### src/rtl/ahb_lite_master.sv
// Single-outstanding AHB-Lite master.
//
// Turns one core-side request (valid/ready) into one AHB transfer: a single
// address-phase cycle with hsel high, then a data phase that lasts until the
// slave raises hready. The result (read data, error flag) comes back on a
// valid/ready response channel. A wait-state counter aborts the data phase
// with an error if the slave stalls for TIMEOUT consecutive cycles
// (TIMEOUT = 0 disables the abort).
//
// Ports
//   clk, rstn                 clock; synchronous active-high reset
//   req_valid/req_ready       request handshake (req_ready high only in idle)
//   req_write/addr/wdata      request payload
//   rsp_valid/rsp_ready       response handshake
//   rsp_rdata/rsp_err         response payload (rdata is 0 for writes/aborts)
//   haddr_m2s/hdata_m2s       AHB address / write data
//   hwrite/hsel               AHB direction / select (hsel in address phase)
//   hready/hresp/hrdata       AHB slave ready / error / read data

module ahb_lite_master #(
    parameter int unsigned ADDR_W  = 32,
    parameter int unsigned DATA_W  = 32,
    parameter int unsigned TIMEOUT = 16
) (
    input  logic              clk,
    input  logic              rstn,
    // Request channel
    input  logic              req_valid,
    output logic              req_ready,
    input  logic              req_write,
    input  logic [ADDR_W-1:0] req_addr,
    input  logic [DATA_W-1:0] req_wdata,
    // Response channel
    output logic              rsp_valid,
    input  logic              rsp_ready,
    output logic [DATA_W-1:0] rsp_rdata,
    output logic              rsp_err,
    // AHB side
    output logic [ADDR_W-1:0] haddr_m2s,
    output logic [DATA_W-1:0] hdata_m2s,
    output logic              hwrite,
    output logic              hsel,
    input  logic              hready,
    input  logic              hresp,
    input  logic [DATA_W-1:0] hrdata
);

    // Counter must hold values up to TIMEOUT-1; keep at least one bit so the
    // declaration stays legal when the timeout is disabled.
    localparam int unsigned CntW = (TIMEOUT == 0) ? 1 : $clog2(TIMEOUT + 1);
    localparam logic [CntW-1:0] CntLast = (TIMEOUT == 0) ? '0 : CntW'(TIMEOUT - 1);

    typedef enum logic [1:0] {
        StIdle,
        StAddr,
        StData,
        StResp
    } state_e;

    state_e              state_q, state_d;
    logic                hsel_q, hsel_d;
    logic                hwrite_q, hwrite_d;
    logic [ADDR_W-1:0]   haddr_q, haddr_d;
    logic [DATA_W-1:0]   hdata_q, hdata_d;
    logic                rsp_valid_q, rsp_valid_d;
    logic                rsp_err_q, rsp_err_d;
    logic [DATA_W-1:0]   rsp_rdata_q, rsp_rdata_d;
    logic [CntW-1:0]     cnt_q, cnt_d;

    // ------------------------------------------------------------------
    // State register
    // ------------------------------------------------------------------
    always_ff @(posedge clk) begin
        if (rstn) begin
            state_q     <= StIdle;
            hsel_q      <= 1'b0;
            hwrite_q    <= 1'b0;
            haddr_q     <= '0;
            hdata_q     <= '0;
            rsp_valid_q <= 1'b0;
            rsp_err_q   <= 1'b0;
            rsp_rdata_q <= '0;
            cnt_q       <= '0;
        end else begin
            state_q     <= state_d;
            hsel_q      <= hsel_d;
            hwrite_q    <= hwrite_d;
            haddr_q     <= haddr_d;
            hdata_q     <= hdata_d;
            rsp_valid_q <= rsp_valid_d;
            rsp_err_q   <= rsp_err_d;
            rsp_rdata_q <= rsp_rdata_d;
            cnt_q       <= cnt_d;
        end
    end

    // ------------------------------------------------------------------
    // Next-state logic
    // ------------------------------------------------------------------
    always_comb begin
        state_d     = state_q;
        hsel_d      = hsel_q;
        hwrite_d    = hwrite_q;
        haddr_d     = haddr_q;
        hdata_d     = hdata_q;
        rsp_valid_d = rsp_valid_q;
        rsp_err_d   = rsp_err_q;
        rsp_rdata_d = rsp_rdata_q;
        cnt_d       = cnt_q;

        case (state_q)
            StIdle: begin
                // req_ready is high in this state, so req_valid alone is a handshake.
                if (req_valid) begin
                    haddr_d  = req_addr;
                    hwrite_d = req_write;
                    hdata_d  = req_write ? req_wdata : '0;
                    hsel_d   = 1'b1;
                    state_d  = StAddr;
                end
            end

            StAddr: begin
                hsel_d  = 1'b0;
                cnt_d   = '0;
                state_d = StData;
            end

            StData: begin
                if (hready) begin
                    rsp_valid_d = 1'b1;
                    rsp_err_d   = hresp;
                    rsp_rdata_d = hwrite_q ? '0 : hrdata;
                    state_d     = StResp;
                end else if (TIMEOUT != 0) begin
                    // hresp is meaningless while the slave is stalling.
                    if (cnt_q == CntLast) begin
                        rsp_valid_d = 1'b1;
                        rsp_err_d   = 1'b1;
                        rsp_rdata_d = '0;
                        state_d     = StResp;
                    end else if (cnt_q != '1) begin
                        cnt_d = cnt_q + CntW'(1);
                    end
                end
            end

            StResp: begin
                if (rsp_ready) begin
                    rsp_valid_d = 1'b0;
                    rsp_err_d   = 1'b0;
                    rsp_rdata_d = '0;
                    hwrite_d    = 1'b0;
                    haddr_d     = '0;
                    hdata_d     = '0;
                    state_d     = StIdle;
                end
            end

            default: begin
                state_d = StIdle;
            end
        endcase
    end

    // ------------------------------------------------------------------
    // Outputs
    // ------------------------------------------------------------------
    assign req_ready = (state_q == StIdle);
    assign rsp_valid = rsp_valid_q;
    assign rsp_err   = rsp_err_q;
    assign rsp_rdata = rsp_rdata_q;
    assign haddr_m2s = haddr_q;
    assign hdata_m2s = hdata_q;
    assign hwrite    = hwrite_q;
    assign hsel      = hsel_q;

endmodule

### config.mk
export PLATFORM = asap7
export DESIGN_NAME = ahb_lite_master
export DESIGN_NICKNAME = d
export VERILOG_FILES = /design/src/rtl/ahb_lite_master.sv
export SDC_FILE = /design/constraint.sdc
export NUM_CORES = 1
export LEC_CHECK = 0
export BUFFER_PORTS_ARGS = -buffer_cell BUFx2_ASAP7_75t_R
export CORE_MARGIN = 1.5
export CORE_UTILIZATION = 50
export CORNER = BC
export CTS_BUF_LIST = BUFx16f_ASAP7_75t_R
export CTS_CLUSTER_SIZE = 8
export DETAILED_ROUTE_END_ITERATION = 8
export PLACE_DENSITY = 0.82
export SLEW_MARGIN = 20
export SYNTH_ARGS = -nofsm -noshare
export SYNTH_HDL_FRONTEND = slang
export SYNTH_SLANG_ARGS = --single-unit
### constraint.sdc
# times in ps, capacitances in fF
create_clock -name clk -period 190 [get_ports clk]
set_input_delay 0 -clock clk [delete_from_list [all_inputs] [get_ports clk]]
set_output_delay 0 -clock clk [all_outputs]
set_load 2 [all_outputs]
### asap7_excerpts/config.mk
# Some lines of asap7/config.mk
# The design's config.mk overrides what is set with ?=.
export DONT_USE_CELLS          = *x1p*_ASAP7* *xp*_ASAP7*
export DONT_USE_CELLS          += SDF* ICG*
export MIN_ROUTING_LAYER       ?= M2
export MIN_CLK_ROUTING_LAYER   ?= M4
export MAX_ROUTING_LAYER       ?= M7
### asap7_excerpts/tech.lef
# Some lines of asap7/lef/asap7_tech_1x_201209.lef
LAYER M2
  TYPE ROUTING ;
  DIRECTION HORIZONTAL ;
  WIDTH 0.018 ;
  PITCH 0.045 0.036 ;
END M2
LAYER M3
  TYPE ROUTING ;
  DIRECTION VERTICAL ;
  PITCH 0.036 ;
  WIDTH 0.018 ;
END M3
LAYER M4
  TYPE ROUTING ;
  DIRECTION HORIZONTAL ;
  PITCH 0.048 ;
  WIDTH 0.024 ;
END M4
LAYER M5
  TYPE ROUTING ;
  DIRECTION VERTICAL ;
  PITCH 0.048 ;
  WIDTH 0.024 ;
END M5
LAYER M6
  TYPE ROUTING ;
  DIRECTION HORIZONTAL ;
  PITCH 0.064 ;
  WIDTH 0.032 ;
END M6
LAYER M7
  TYPE ROUTING ;
  DIRECTION VERTICAL ;
  PITCH 0.064 ;
  WIDTH 0.032 ;
  TYPE ROUTING ;
  DIRECTION VERTICAL ;
END M7
# Some lines of asap7/lef/asap7sc7p5t_28_R_1x_220121a.lef
SITE asap7sc7p5t
  CLASS CORE ;
  SIZE 0.054 BY 0.270 ;
END asap7sc7p5t
### asap7_excerpts/setRC.tcl
# Some lines of asap7/setRC.tcl
# Resistance in kohm and capacitance in fF, per um of wire. Final timing uses extracted values instead.
set_layer_rc -layer M2 -resistance 4.62311E-02 -capacitance 1.84542E-01
set_layer_rc -layer M3 -resistance 3.63251E-02 -capacitance 1.53955E-01
set_layer_rc -layer M4 -resistance 2.03083E-02 -capacitance 1.89434E-01
set_layer_rc -layer M5 -resistance 1.93005E-02 -capacitance 1.71593E-01
set_layer_rc -layer M6 -resistance 1.18619E-02 -capacitance 1.76146E-01
set_layer_rc -layer M7 -resistance 1.25311E-02 -capacitance 1.47030E-01
set_wire_rc -signal -resistance 3.23151E-02 -capacitance 1.73323E-01
set_wire_rc -clock -resistance 5.13971E-02 -capacitance 1.44549E-01
### asap7_excerpts/cells.lib
/* An excerpt, not the whole library; the values are those that the flow read. Cells: for some kinds
   of gate, the type with the most total area after synthesis of run 1. Some cells of the worst
   setup path after synthesis of run 1 are included. Some of that path's arcs have their delay
   table, with only the index points near the path's slews and loads. Units and nominal conditions,
   the same in each file, are given once. Other cells, attributes and tables are omitted. */
/* asap7/lib/NLDM/asap7sc7p5t_AO_RVT_FF_nldm_211120.lib.gz */
library (asap7sc7p5t_AO_RVT_FF_nldm_211120) {
  delay_model : table_lookup;
  capacitive_load_unit (1,ff);
  leakage_power_unit : "1pW";
  time_unit : "1ps";
  voltage_unit : "1V";
  input_threshold_pct_fall : 50;
  input_threshold_pct_rise : 50;
  nom_temperature : 0;
  nom_voltage : 0.77;
  output_threshold_pct_fall : 50;
  output_threshold_pct_rise : 50;
  slew_lower_threshold_pct_fall : 10;
  slew_lower_threshold_pct_rise : 10;
  slew_upper_threshold_pct_fall : 90;
  slew_upper_threshold_pct_rise : 90;
  operating_conditions (PVT_0P77V_0C) {
    process : 1;
    temperature : 0;
    voltage : 0.77;
  }
  cell (AO32x1_ASAP7_75t_R) {
    area : 0.11664;
    leakage_power () {
      value : 81.0493;
    }
    pin (Y) {
      direction : output;
      function : "(A1 * A2 * A3) + (B1 * B2)";
      max_capacitance : 46.08;
    }
    pin (A1) {
      direction : input;
      capacitance : 0.555933;
      rise_capacitance : 0.551033;
      fall_capacitance : 0.555933;
    }
    pin (A2) {
      direction : input;
      capacitance : 0.469737;
      rise_capacitance : 0.469737;
      fall_capacitance : 0.466388;
    }
    pin (A3) {
      direction : input;
      capacitance : 0.517448;
      rise_capacitance : 0.517448;
      fall_capacitance : 0.513832;
    }
    pin (B1) {
      direction : input;
      capacitance : 0.485909;
      rise_capacitance : 0.485159;
      fall_capacitance : 0.485909;
    }
    pin (B2) {
      direction : input;
      capacitance : 0.443089;
      rise_capacitance : 0.443089;
      fall_capacitance : 0.437955;
    }
  }
}
/* asap7/lib/NLDM/asap7sc7p5t_INVBUF_RVT_FF_nldm_220122.lib.gz */
library (asap7sc7p5t_INVBUF_RVT_FF_nldm_211120) {
  lu_table_template (delay_template_7x7_x1) {
    variable_1 : input_net_transition;
    variable_2 : total_output_net_capacitance;
  }
  cell (BUFx3_ASAP7_75t_R) {
    area : 0.08748;
    pin (Y) {
      direction : output;
      function : "A";
      max_capacitance : 92.16;
      timing () {
        related_pin : "A";
        timing_sense : positive_unate;
        timing_type : combinational;
        cell_fall (delay_template_7x7_x1) {
          index_1 ("5, 10, 20");
          index_2 ("2.88, 5.76, 11.52, 23.04");
          values ( \
            "13.7857, 16.5021, 21.2998, 30.376", \
            "15.4008, 18.1104, 22.91, 31.9999", \
            "18.4813, 21.196, 26.0084, 35.091" \
          );
        }
      }
    }
    pin (A) {
      direction : input;
      capacitance : 0.693513;
      rise_capacitance : 0.693366;
      fall_capacitance : 0.693513;
    }
  }
  cell (BUFx6f_ASAP7_75t_R) {
    area : 0.1458;
    pin (Y) {
      direction : output;
      function : "A";
      max_capacitance : 184.32;
      timing () {
        related_pin : "A";
        timing_sense : positive_unate;
        timing_type : combinational;
        cell_fall (delay_template_7x7_x1) {
          index_1 ("10, 20");
          index_2 ("2.88, 5.76, 11.52");
          values ( \
            "13.3651, 14.9841, 17.745", \
            "16.4406, 18.0847, 20.795" \
          );
        }
      }
    }
    pin (A) {
      direction : input;
      capacitance : 1.33316;
      rise_capacitance : 1.33316;
      fall_capacitance : 1.32962;
    }
  }
  cell (INVx1_ASAP7_75t_R) {
    area : 0.04374;
    leakage_power () {
      value : 32.6162;
    }
    pin (Y) {
      direction : output;
      function : "!A";
      max_capacitance : 46.08;
    }
    pin (A) {
      direction : input;
      capacitance : 0.683716;
      rise_capacitance : 0.683678;
      fall_capacitance : 0.683716;
    }
  }
}
/* asap7/lib/NLDM/asap7sc7p5t_OA_RVT_FF_nldm_211120.lib.gz */
library (asap7sc7p5t_OA_RVT_FF_nldm_211120) {
  lu_table_template (delay_template_7x7_x1) {
    variable_1 : input_net_transition;
    variable_2 : total_output_net_capacitance;
  }
  cell (OA211x2_ASAP7_75t_R) {
    area : 0.11664;
    pin (Y) {
      direction : output;
      function : "(A1 * B * C) + (A2 * B * C)";
      max_capacitance : 92.16;
      timing () {
        related_pin : "A2";
        timing_sense : positive_unate;
        timing_type : combinational;
        cell_fall (delay_template_7x7_x1) {
          index_1 ("5, 10, 20");
          index_2 ("1.44, 2.88, 5.76");
          values ( \
            "22.2619, 25.0591, 29.6048", \
            "23.5575, 26.3436, 30.8953", \
            "26.6167, 29.4031, 33.9049" \
          );
        }
      }
    }
    pin (A1) {
      direction : input;
      capacitance : 0.541166;
      rise_capacitance : 0.536639;
      fall_capacitance : 0.541166;
    }
    pin (A2) {
      direction : input;
      capacitance : 0.570419;
      rise_capacitance : 0.570067;
      fall_capacitance : 0.570419;
    }
    pin (B) {
      direction : input;
      capacitance : 0.437017;
      rise_capacitance : 0.437017;
      fall_capacitance : 0.430291;
    }
    pin (C) {
      direction : input;
      capacitance : 0.447261;
      rise_capacitance : 0.447261;
      fall_capacitance : 0.439142;
    }
  }
}
/* asap7/lib/NLDM/asap7sc7p5t_SIMPLE_RVT_FF_nldm_211120.lib.gz */
library (asap7sc7p5t_SIMPLE_RVT_FF_nldm_250407) {
  lu_table_template (delay_template_7x7) {
    variable_1 : input_net_transition;
    variable_2 : total_output_net_capacitance;
  }
  cell (AND2x2_ASAP7_75t_R) {
    area : 0.08748;
    cell_leakage_power : 91.3895;
    leakage_power () {
      value : 91.3895;
    }
    pin (Y) {
      direction : output;
      function : "(A * B)";
      max_capacitance : 92.16;
    }
    pin (A) {
      direction : input;
      capacitance : 0.565527;
      rise_capacitance : 0.565527;
      fall_capacitance : 0.554236;
    }
    pin (B) {
      direction : input;
      capacitance : 0.577011;
      rise_capacitance : 0.576139;
      fall_capacitance : 0.577011;
    }
  }
  cell (OR4x1_ASAP7_75t_R) {
    area : 0.10206;
    pin (Y) {
      direction : output;
      function : "(A) + (B) + (C) + (D)";
      max_capacitance : 46.08;
      timing () {
        related_pin : "A";
        timing_sense : positive_unate;
        timing_type : combinational;
        cell_fall (delay_template_7x7) {
          index_1 ("10, 20, 40, 80");
          index_2 ("1.44, 2.88, 5.76");
          values ( \
            "25.6279, 30.3266, 38.2458", \
            "28.3186, 33.0125, 40.9382", \
            "33.297, 38.0753, 46.0905", \
            "40.5978, 45.3613, 53.4889" \
          );
        }
      }
      timing () {
        related_pin : "B";
        timing_sense : positive_unate;
        timing_type : combinational;
        cell_fall (delay_template_7x7) {
          index_1 ("10, 20, 40");
          index_2 ("0.72, 1.44");
          values ( \
            "24.6858, 27.5613", \
            "26.8262, 29.6945", \
            "30.6761, 33.656" \
          );
        }
      }
    }
    pin (A) {
      direction : input;
      capacitance : 0.65693;
      rise_capacitance : 0.65693;
      fall_capacitance : 0.65538;
    }
    pin (B) {
      direction : input;
      capacitance : 0.613645;
      rise_capacitance : 0.602144;
      fall_capacitance : 0.613645;
    }
    pin (C) {
      direction : input;
      capacitance : 0.612334;
      rise_capacitance : 0.599666;
      fall_capacitance : 0.612334;
    }
    pin (D) {
      direction : input;
      capacitance : 0.630443;
      rise_capacitance : 0.61667;
      fall_capacitance : 0.630443;
    }
  }
}
/* asap7/lib/NLDM/asap7sc7p5t_SEQ_RVT_FF_nldm_220123.lib */
library (asap7sc7p5t_SEQ_RVT_FF_nldm_220123) {
  lu_table_template (delay_template_7x7) {
    variable_1 : input_net_transition;
    variable_2 : total_output_net_capacitance;
  }
  cell (DFFHQNx1_ASAP7_75t_R) {
    area : 0.2916;
    leakage_power () {
      value : 150.698;
    }
    pin (QN) {
      direction : output;
      function : "IQN";
      max_capacitance : 46.08;
      timing () {
        related_pin : "CLK";
        timing_sense : non_unate;
        timing_type : rising_edge;
        cell_fall (delay_template_7x7) {
          index_1 ("5, 10");
          index_2 ("2.88, 5.76");
          values ( \
            "41.5655, 50.4255", \
            "43.095, 51.954" \
          );
        }
      }
    }
    pin (CLK) {
      direction : input;
      capacitance : 0.52201;
      rise_capacitance : 0.517449;
      fall_capacitance : 0.52201;
    }
    pin (D) {
      direction : input;
      capacitance : 0.62135;
      rise_capacitance : 0.62135;
      fall_capacitance : 0.619256;
    }
    ff (IQN,IQNN) {
      clocked_on : "CLK";
      next_state : "!D";
    }
  }
}
* The excerpt's cells in the synthesized netlist of run 1 *
cells by type
  cell type         number  total area (sq um)
  DFFHQNx1          107     31.201
  AO32x1            65      7.582
  INVx1             141     6.167
  AND2x2            67      5.861
  OR4x1             35      3.572
  BUFx3             10      0.875
  BUFx6f            1       0.146
  OA211x2           1       0.117
  other types (19)  133     13.428
  total             560     68.949

* Cell delays on the worst setup path before layout of run 1 *
Ideal clock, no wire load.

start of the path
  path kind = register to register
  clock arrival at the launching flip-flop = 0.0 ps

arc by arc
  cell type  arc        transitions   input transition (ps)  load (fF)  cell delay (ps)
  DFFHQNx1   CLK -> QN  rise -> fall  0.0                    3.96       43.3
  OR4x1      A -> Y     fall -> fall  29.8                   2.44       34.1
  OA211x2    A2 -> Y    fall -> fall  18.9                   1.33       26.1
  BUFx6f     A -> Y     fall -> fall  11.0                   6.03       15.4
  BUFx3      A -> Y     fall -> fall  8.6                    6.14       18.0
  OR4x1      B -> Y     fall -> fall  13.4                   1.38       28.0
  OAI21x1    B -> Y     fall -> rise  13.4                   0.62       6.2

at the end point
  data arrival time = 171.0 ps
  required time = 174.8 ps
  setup slack = 3.7 ps

==> results of run 1 <==
[timing repair]
| action | in CTS | in global routing |
|---|---|---|
| hold buffers | 169 | 1 |
| gates resized for setup | 0 | 2 |
| setup endpoints to repair | 0 | 8 |
| hold endpoints to repair | 102 | 1 |
| setup buffers | 0 | 2 |
[worst max-delay path, cell delays in order (launching register included)]
cell and delay (ps):
DFFHQNx2 49, BUFx3 20, AND3x1 23, AOI21x1 13, BUFx6f 19, AO32x1 31, AND2x2 15
[cell families after synthesis]
family	synth area share, %
simple gates	20.4
buf+inv	14.9
xor+xnor	0.233
compound gates	19.2
flops	45.3
[path summary, 6_finish.rpt]
check | to | start | cells after the start
setup reg to reg | hdata_m2s[11]$_SDFFE_PP0P_ | state_q[0]$_SDFFE_PP0P_ | 6
hold reg to reg | cnt_q[4]$_SDFFE_PP0P_ | cnt_q[4]$_SDFFE_PP0P_ | 1
hold / removal | haddr_m2s[18]$_SDFFE_PP0P_ | req_addr[18] | 4
setup / recovery | hdata_m2s[11]$_SDFFE_PP0P_ | state_q[0]$_SDFFE_PP0P_ | 6
[through the flow]
step | util (%) | total power, uW
after floorplan | - | 1230
after global placement | 62.2 | 1330
after detailed placement | 62.2 | 1340
after CTS | 74.0 | 2260
after global routing | 74.2 | 2320
final | 74.2 | 2270
[registers in the layout (all words and copies together) (netlist names)]
| register | cells |
|---|---|
| hsel | 1 |
| rsp_valid | 1 |
| hwrite | 1 |
| rsp_err | 1 |
| haddr_m2s | 32 |
| hdata_m2s | 32 |
| state_q | 2 |
| cnt_q | 5 |
| rsp_rdata | 32 |
[cell usage after synthesis]
library cell | number | area (um2)
INVx1 | 141 | 6.17
DFFHQNx1 | 107 | 31.2
AND2x2 | 67 | 5.86
AO32x1 | 65 | 7.58
OAI21x1 | 35 | 4.08
OR2x2 | 35 | 3.06
OR4x1 | 35 | 3.57
BUFx2 | 30 | 2.19
BUFx3 | 10 | 0.875
AOI21x1 | 4 | 0.467
NOR2x1 | 4 | 0.350
OR3x1 | 4 | 0.350
AO21x1 | 3 | 0.262
BUFx12f | 3 | 0.787
AND3x1 | 2 | 0.175
AOI211x1 | 2 | 0.350
OA21x2 | 2 | 0.204
OR5x1 | 2 | 0.233
AND4x1 | 1 | 0.102
AO221x1 | 1 | 0.146
BUFx4f | 1 | 0.117
BUFx6f | 1 | 0.146
NAND2x1 | 1 | 0.0875
NOR2x2 | 1 | 0.146
NOR3x1 | 1 | 0.160
OA211x2 | 1 | 0.117
XNOR2x2 | 1 | 0.160
[metal layers]
metal  global-route usage, %  part of all wire [%]  vias up
M1                         -                     -     2558
M2                      21.0                    31     3267
M3                      23.6                    49      571
M4                      6.04                    14      128
M5                      4.10                   5.6        0
M6                         0                     0        0
M7                         0                     0        -
[cell type report]
cell class / count / share of cell area, %
Clock inverter: 5 / 0.260
Multi-Input combinational cell: 267 / 27.3
Clock buffer: 11 / 3.49
Tap cell: 86 / 2.48
Timing Repair Buffer: 398 / 29.5
Inverter: 141 / 6.11
Sequential cell: 107 / 30.9
[where the power goes]
| part | internal [uW] | switching (uW) |
|---|---|---|
| Combinational | 241 | 230 |
| Sequential | 917 | 17.3 |
| Clock | 532 | 333 |
| Total | 1690 | 580 |
==> results.yml, run 1 <==
critical_path:
  required_ps: 223
  worstSetupEndpointType: "flop"
  cp-start-kind: "flop"
  crit_type: "flop to flop"
  cp_max_fo: 31
  r2r_setup_slack_ps: 6
  arrival_ps: 217
routing:
  ant_nets: 0
  drt_iter0_markers: 206
  wl_m2_um: 617
  routed_wl_um: 2020
  drt-wirelength-per-cell_um: 1.99
  first_pass_iters: 4
  viasPerCell: 6.43
  vias: 6524
  dr_wl_m4_um: 291
  m3_length_um: 1000
  drcViolationCount: 0
synthesis:
  yosysSeqAreaShare_pct: 45.3
  synthCells: 560
  syn_area_um2: 68.9
  synth-warning-count: 1
  synth.distinct_cells: 27
  avgSynthCellArea_um2: 0.123
  ys_seq_elements: 107
  synth_nets: 663
clock_network:
  cts_buffer_depth: 2
  clock_sinks: 107
  cts_tree: "done"
  numCtsBuffers: 9
  h-tree-depth: 3
  clk_latency_ps: 38
  cts_root_buf: "BUFx16f"
  clk_pin_slew_ps: 12
layout:
  final_cells: 1015
  layout_commonest_cell: "BUFx2"
  seqCellArea_um2: 31.2
  antenna_cells: 0
  final_cell_mix: "373 x BUFx2, 143 x INVx1, 106 x DFFHQNx1"
  multi_input_area_um2: 27.5
  final_area_um2: 101
  fillers: 586
  layout-drive-gt1-share_pct: 56.0
  fin_nets: 1027
  syn_to_final_growth_pct: 46.5
floorplanning:
  initial_core_util_pct: 50.7
  ios: 204
  rows: 43
  core_area_um2: 136
  fp.dieW_um: 14.7
  die_height_um: 14.7
  dieArea_um2: 217
power:
  p_per_area_nw_per_um2: 22500
  irDropWorstVdd_mv: 12.3
  p_leak_uw: 0.0642
timing:
  max_slew.worst_pin.slew_ps: 92.3
  timing.setup.tns_ps: 0
  min_period_over_period_pct: 96.8
  drv_slew: 0
  max-slew-margin-rel_pct: 71.2
  fmax_mhz: 5440
  clock_skew_ps: 4.20
  rsz0062_at_grt: "no"
  holdWs_ps: 0.119
  setup_viol: 0
  hold_viol_final: 0
  timing.final.crit_period_ps: 184
  finalWorstSetupSlack_ps: 6.11
global_route:
  grt_pass1_vias: 6381
  grtUsageTotal_pct: 11.2
  grt_pass1_wl_um: 3110
  grt-ovfl-total: 0
  grt_max_degree: 66
placed_design:
  dpl-instance-area_um2: 84.6
  io_buffer_count: 203
  gp_congestion: 0.588
  dp.cells: 827
  dpl.hpwl_um: 1290
  dp_slack_ps: 6.30
min_path:
  min_path_type: "input pin to flop"
flow_run:
  drv_cap: 0
status:
  outcome: "completed"
No activity file was read; power rests on OpenSTA's default activity.
==> inputs of run 2 (changes only) <==
--- a/config.mk
+++ b/config.mk
@@ -12,6 +12,7 @@
 export CTS_BUF_LIST = BUFx16f_ASAP7_75t_R
 export CTS_CLUSTER_SIZE = 8
 export DETAILED_ROUTE_END_ITERATION = 8
+export GPL_TIMING_DRIVEN = 0
 export PLACE_DENSITY = 0.82
 export SLEW_MARGIN = 20
 export SYNTH_ARGS = -nofsm -noshare
==> run 2 against run 1 <==
Effect of this change:
- combinational power is 8.1% higher
- maximum frequency is 2.3% lower
- final area is 2.4% higher
- clock power is 11% lower
- register-to-register slack worse by 4 ps
- critical path depth stayed put
- utilization is 1.8 points higher
- via count is 3.4% higher
- power is 2.4% lower
- highest routed layer unchanged
==> results.yml, run 2 (same netlist as run 1, synthesis figures left out) <==
placed_design:
  dpl.hpwl_um: 1340
  gp_congestion: 0.594
  dp_slack_ps: -7.76
  dp.cells: 849
  dpl-instance-area_um2: 86.3
  io_buffer_count: 203
critical_path:
  worst-r2r-cell-count: 6
  cp_cell_sequence: "BUFx6f > NOR2x2 > OR4x2 > BUFx6f > OR4x1 > OAI21x1"
  crit_cells: 6
  cp-start-kind: "flop"
  rr_startpoint: "state_q[1]$_SDFFE_PP0P_"
  crit_type: "flop to flop"
  worstSetupEndpointType: "flop"
  cp-endpoint: "rsp_rdata[21]$_SDFFE_PP0P_"
  crit_slowest_cell: "OR4x2"
  required_ps: 217
  crit_buf_inv: 2
  r2r_end: "rsp_rdata[21]$_SDFFE_PP0P_"
  r2r_setup_slack_ps: 2
  crit_family: "simple AND/OR/NAND/NOR gates"
  startpoint: "state_q[1]$_SDFFE_PP0P_"
  cp_max_fo: 10
  arrival_ps: 215
  slowest_delay_ps: 45
  critical_path.most_common_cell: "BUFx6f"
routing:
  drt-wirelength-per-cell_um: 1.98
  drcViolationCount: 0
  ant_nets: 0
  first_pass_iters: 4
  wl_m2_um: 621
  dr_wl_m4_um: 308
  vias: 6743
  drt_iter0_markers: 240
  routed_wl_um: 2060
  viasPerCell: 6.48
  m3_length_um: 994
timing:
  holdWs_ps: 0.170
  max_slew.worst_pin.slew_ps: 49.4
  timing.final.crit_period_ps: 188
  setup_viol: 0
  clock_skew_ps: 4.24
  fmax_mhz: 5310
  finalWorstSetupSlack_ps: 1.83
  hold_viol_final: 0
  drv_slew: 0
  rsz0062_at_grt: "no"
  min_period_over_period_pct: 99.0
  max-slew-margin-rel_pct: 84.6
flow_run:
  drv_cap: 0
layout:
  final_area_um2: 103
  fin_nets: 1052
  syn_to_final_growth_pct: 50.1
  antenna_cells: 0
  layout_commonest_cell: "BUFx2"
  fillers: 539
  final_cells: 1040
  layout-drive-gt1-share_pct: 57.7
  final_cell_mix: "388 x BUFx2, 142 x INVx1, 105 x DFFHQNx1"
clock_network:
  clock_sinks: 107
  numCtsBuffers: 9
  clk_latency_ps: 39
  cts_tree: "done"
  h-tree-depth: 3
  clk_pin_slew_ps: 12
  cts_root_buf: "BUFx16f"
  cts_buffer_depth: 2
global_route:
  grt_max_degree: 17
  grt-ovfl-total: 0
  grt_pass1_wl_um: 3130
  grt_pass1_vias: 6540
  grtUsageTotal_pct: 11.2
power:
  p_per_area_nw_per_um2: 21400
  p_leak_uw: 0.0671
  irDropWorstVdd_mv: 10.1
floorplanning:
  die_height_um: 14.7
  rows: 43
  ios: 204
  initial_core_util_pct: 50.7
  dieArea_um2: 217
  fp.dieW_um: 14.7
  core_area_um2: 136
min_path:
  min_path_type: "input pin to flop"
status:
  outcome: "completed"
==> run 2: power by group <==
part / total [uW] / internal, uW / switching [uW]
Clock: 774 / 444 / 330
Combinational: 509 / 268 / 240
Sequential: 933 / 917 / 15.9
Total: 2220 / 1630 / 586
==> run 2: per-layer routing <==
metal | share of wire, % | global-route usage (%) | up-vias
M7 | 0 | 0 | -
M6 | 0 | 0 | 0
M5 | 6.5 | 4.52 | 0
M4 | 15 | 6.00 | 142
M3 | 48 | 23.0 | 604
M2 | 30 | 21.1 | 3389
M1 | - | - | 2608
==> run 2: tightest hold or removal path: stages <==
cell and delay, ps:
BUFx2 11, BUFx2 12, AO32x1 14, AND2x2 13
==> run 2: worst min path at each step <==
stage	startpoint	to	slack [ps]	depth (start not counted)
2_1_floorplan	rsp_ready	state_q[1]$_SDFFE_PP0P_	1	1
3_3_place_gp	rsp_ready	state_q[1]$_SDFFE_PP0P_	19	2
3_5_place_dp	rsp_ready	state_q[1]$_SDFFE_PP0P_	20	2
4_1_cts	req_wdata[11]	hdata_m2s[11]$_SDFFE_PP0P_	0.03	4
5_1_grt	req_addr[9]	haddr_m2s[9]$_SDFFE_PP0P_	0.09	4
6_report	req_addr[29]	haddr_m2s[29]$_SDFFE_PP0P_	0.2	4
==> run 2: final cells by class <==
type,count,area (um2),area share (%)
multi-input cells,267,27.7,26.7
flip-flops and latches,107,31.2,30.2
repair buffers,378,27.9,27.0
clock buffers,9,2.89,2.79
well taps,86,2.51,2.42
inverters,141,6.17,5.96
plain buffers,45,4.62,4.47
clock inverters,7,0.437,0.423
==> run 2: timing repair <==
item / in CTS / in global routing
resized for setup: 9 / 19
cloned: 1 / 1
hold buffers: 154 / 6
endpoints found under the hold margin: 101 / 6
setup buffers: 1 / 12
pin swaps: 2 / 4
endpoints found under the setup margin: 32 / 72
==> run 2: per-stage QoR <==
step	utilization (%)	TNS, ps	total power, uW
2_1_floorplan	-	0	1230
3_3_place_gp	63.4	-201	1350
3_5_place_dp	63.4	-203	1360
4_1_cts	74.4	0	2190
5_1_grt	76.0	0	2260
6_report	76.0	0	2220
==> inputs of run 3 (changes only) <==
--- a/config.mk
+++ b/config.mk
@@ -5,6 +5,7 @@
 export SDC_FILE = /design/constraint.sdc
 export NUM_CORES = 1
 export LEC_CHECK = 0
+export ABC_AREA = 1
 export BUFFER_PORTS_ARGS = -buffer_cell BUFx2_ASAP7_75t_R
 export CORE_MARGIN = 1.5
 export CORE_UTILIZATION = 50
@@ -13,7 +14,7 @@
 export CTS_CLUSTER_SIZE = 8
 export DETAILED_ROUTE_END_ITERATION = 8
 export GPL_TIMING_DRIVEN = 0
-export PLACE_DENSITY = 0.82
+export PLACE_DENSITY = 0.79
 export SLEW_MARGIN = 20
 export SYNTH_ARGS = -nofsm -noshare
 export SYNTH_HDL_FRONTEND = slang
==> run 3 against run 2 <==
Effect of this change:
- critical path type unchanged
- sequential power grew 5.0%
- die area grew 22%
- sequential share of layout area shrank 5.2 points
- highest routed layer unchanged
- count of clock-buffer cells in the layout grew 2
- power grew 31%
- clock skew shrank 1.6 ps
- register-to-register slack is essentially flat
- first-iteration DRC count shrank 63%
- via count grew 6.3%
- wire length grew 6.9%
- setup slack lost 0.36 ps
- largest cell class is now multi-input combinational cells
==> results.yml, run 3 <==
timing:
  rsz0062_at_grt: "yes"
  fmax_mhz: 5300
  finalWorstSetupSlack_ps: 1.46
  hold_viol_final: 0
  min_period_over_period_pct: 99.2
  clock_skew_ps: 2.64
  drv_slew: 0
  max_slew.worst_pin.slew_ps: 52.6
  setup_viol: 0
  timing.final.crit_period_ps: 189
  holdWs_ps: 1.22
  max-slew-margin-rel_pct: 83.6
floorplanning:
  die_height_um: 16.3
  core_area_um2: 171
  rows: 48
  ios: 204
  initial_core_util_pct: 51.5
  fp.dieW_um: 16.3
  dieArea_um2: 266
routing:
  drcViolationCount: 0
  ant_nets: 0
  vias: 7165
  routed_wl_um: 2200
  drt-wirelength-per-cell_um: 1.85
  drt_iter0_markers: 88
  viasPerCell: 6.03
  first_pass_iters: 4
placed_design:
  dp.cells: 979
  dp_slack_ps: 9.31
  dpl.hpwl_um: 1490
  gp_congestion: 0.560
  io_buffer_count: 202
synthesis:
  yosys.area.top_type: "DFFHQNx1"
  synthArstFlopShare_pct: 0
  yosysSeqAreaShare_pct: 35.3
  ys_seq_elements: 107
  synth_nets: 784
  synthTopCellsByCount: "142 x INVx1, 108 x AOI21x1, 107 x DFFHQNx1"
  synth-warning-count: 1
  synth.area.top_cells: "DFFHQNx1 35%, AOI21x1 14%, OAI21x1 13%"
  avgSynthCellArea_um2: 0.130
  synth.distinct_cells: 27
  synth-main-ff-cell: "DFFHQNx1"
  synth_top_area_share_pct: 35.3
  synth_most_common_cell: "INVx1"
  synthCells: 681
  syn_area_um2: 88.4
clock_network:
  cts_buffer_depth: 2
  cts_root_buf: "BUFx16f"
  clock_sinks: 107
  h-tree-depth: 3
  cts_tree: "done"
  clk_latency_ps: 38
  clk_pin_slew_ps: 12
  numCtsBuffers: 9
global_route:
  grt_max_degree: 18
  grtUsageTotal_pct: 9.88
  grt-ovfl-total: 0
  grt_pass1_vias: 7006
  grt_pass1_wl_um: 3380
power:
  fin_total_pwr_uw: 2910
  p_leak_uw: 0.0780
  irDropWorstVdd_mv: 8.88
  p_per_area_nw_per_um2: 23300
layout:
  fin_nets: 1191
  seqCellArea_um2: 31.2
  final_cells: 1189
  fillers: 833
  final_cell_mix: "405 x BUFx2, 142 x INVx1, 108 x AOI21x1"
  syn_to_final_growth_pct: 41.2
  antenna_cells: 0
  multi_input_area_um2: 44.8
  layout-drive-gt1-share_pct: 44.6
  layout_commonest_cell: "BUFx2"
critical_path:
  worstSetupEndpointType: "flop"
  crit_slowest_cell: "DFFHQNx1"
  crit_buf_inv: 4
  arrival_ps: 213
  crit_family: "buffers and inverters"
  crit_type: "flop to flop"
  cp_cell_sequence: "BUFx12 > AND2x4 > AND3x1 > BUFx6f > BUFx12f > NAND2x1 > BUFx3 > AOI21x1"
  slowest_delay_ps: 44
  cp_max_fo: 8
  required_ps: 215
  cp-start-kind: "flop"
min_path:
  min_path_type: "input pin to flop"
status:
  outcome: "completed"
flow_run:
  drv_cap: 0
[run 3: changes by cell type after synthesis, sizes merged, moves of 35 or more]
| cell | delta |
|---|---|
| OAI21 | +65 |
| AOI21 | +104 |
| OR2 | -35 |
| AO32 | -65 |
| AND2 | -64 |
| NAND2 | +73 |
| OR4 | -35 |
[run 3: routing by layer]
| metal | vias to the layer above | routed length, um | GRT usage (%) |
|---|---|---|---|
| M7 | - | 0 | 0 |
| M6 | 0 | 0 | 0 |
| M5 | 0 | 147 | 4.11 |
| M4 | 132 | 224 | 4.18 |
| M3 | 388 | 1070 | 20.1 |
| M2 | 3703 | 763 | 19.8 |
| M1 | 2942 | - | - |
[run 3: through the flow]
step | utilization [%] | TNS [ps] | area, um2
after floorplan | - | 0 | 88.4
after global placement | 61.8 | 0 | 106
after detailed placement | 61.8 | 0 | 106
after CTS | 71.9 | 0 | 123
after global routing | 72.8 | -21.9 | 125
final | 72.8 | 0 | 125
[run 3: worst register-to-register path: cells and delay by family (launching register included)]
kind / cells / stage delay, ps
AO/OA/AOI/OAI: 1 / 8
flip-flops: 1 / 44
buffers and inverters: 4 / 75
AND/OR/NAND/NOR: 3 / 49
[run 3: worst paths after layout]
check / cells after the start / slack, ps / startpoint / to
min: 5 / 1 / req_wdata[17] / hdata_m2s[17]$_SDFFE_PP0P_
max: 8 / 1 / state_q[1]$_SDFFE_PP0P_ / hdata_m2s[24]$_SDFFE_PP0P_
min reg2reg: 1 / 37 / cnt_q[3]$_SDFFE_PP0P_ / cnt_q[3]$_SDFFE_PP0P_
max reg2reg: 8 / 1 / state_q[1]$_SDFFE_PP0P_ / hdata_m2s[24]$_SDFFE_PP0P_
[run 3: power by group]
part	switching, uW	internal, uW	total [uW]
clock network	356	537	894
logic	629	407	1040
registers	20.9	959	980
[run 3: logic make-up (layout without fill, tap and decap cells)]
group           Yosys count  count (layout)  share of synthesized area (%)
compound gates          213             213                           28.0
buf+inv                 200             612                           14.0
simple gates            160             160                           22.5
flops                   107             107                           35.3
xor+xnor                  1               1                          0.181
[run 3: area by class of cell]
class                   count  area share (%)
inverters                 145            5.23
flip-flops and latches    107            25.0
clock inverters             5           0.292
repair buffers            396            23.5
multi-input cells         374            35.9
plain buffers              55            5.00
clock buffers              11            2.83
well taps                  96            2.24
[run 3: what timing repair did]
action / CTS / global route
resized for setup: 0 / 16
endpoints found under the setup margin: 0 / 20
hold buffers: 186 / 1
setup buffers: 0 / 8
endpoints found under the hold margin: 84 / 1
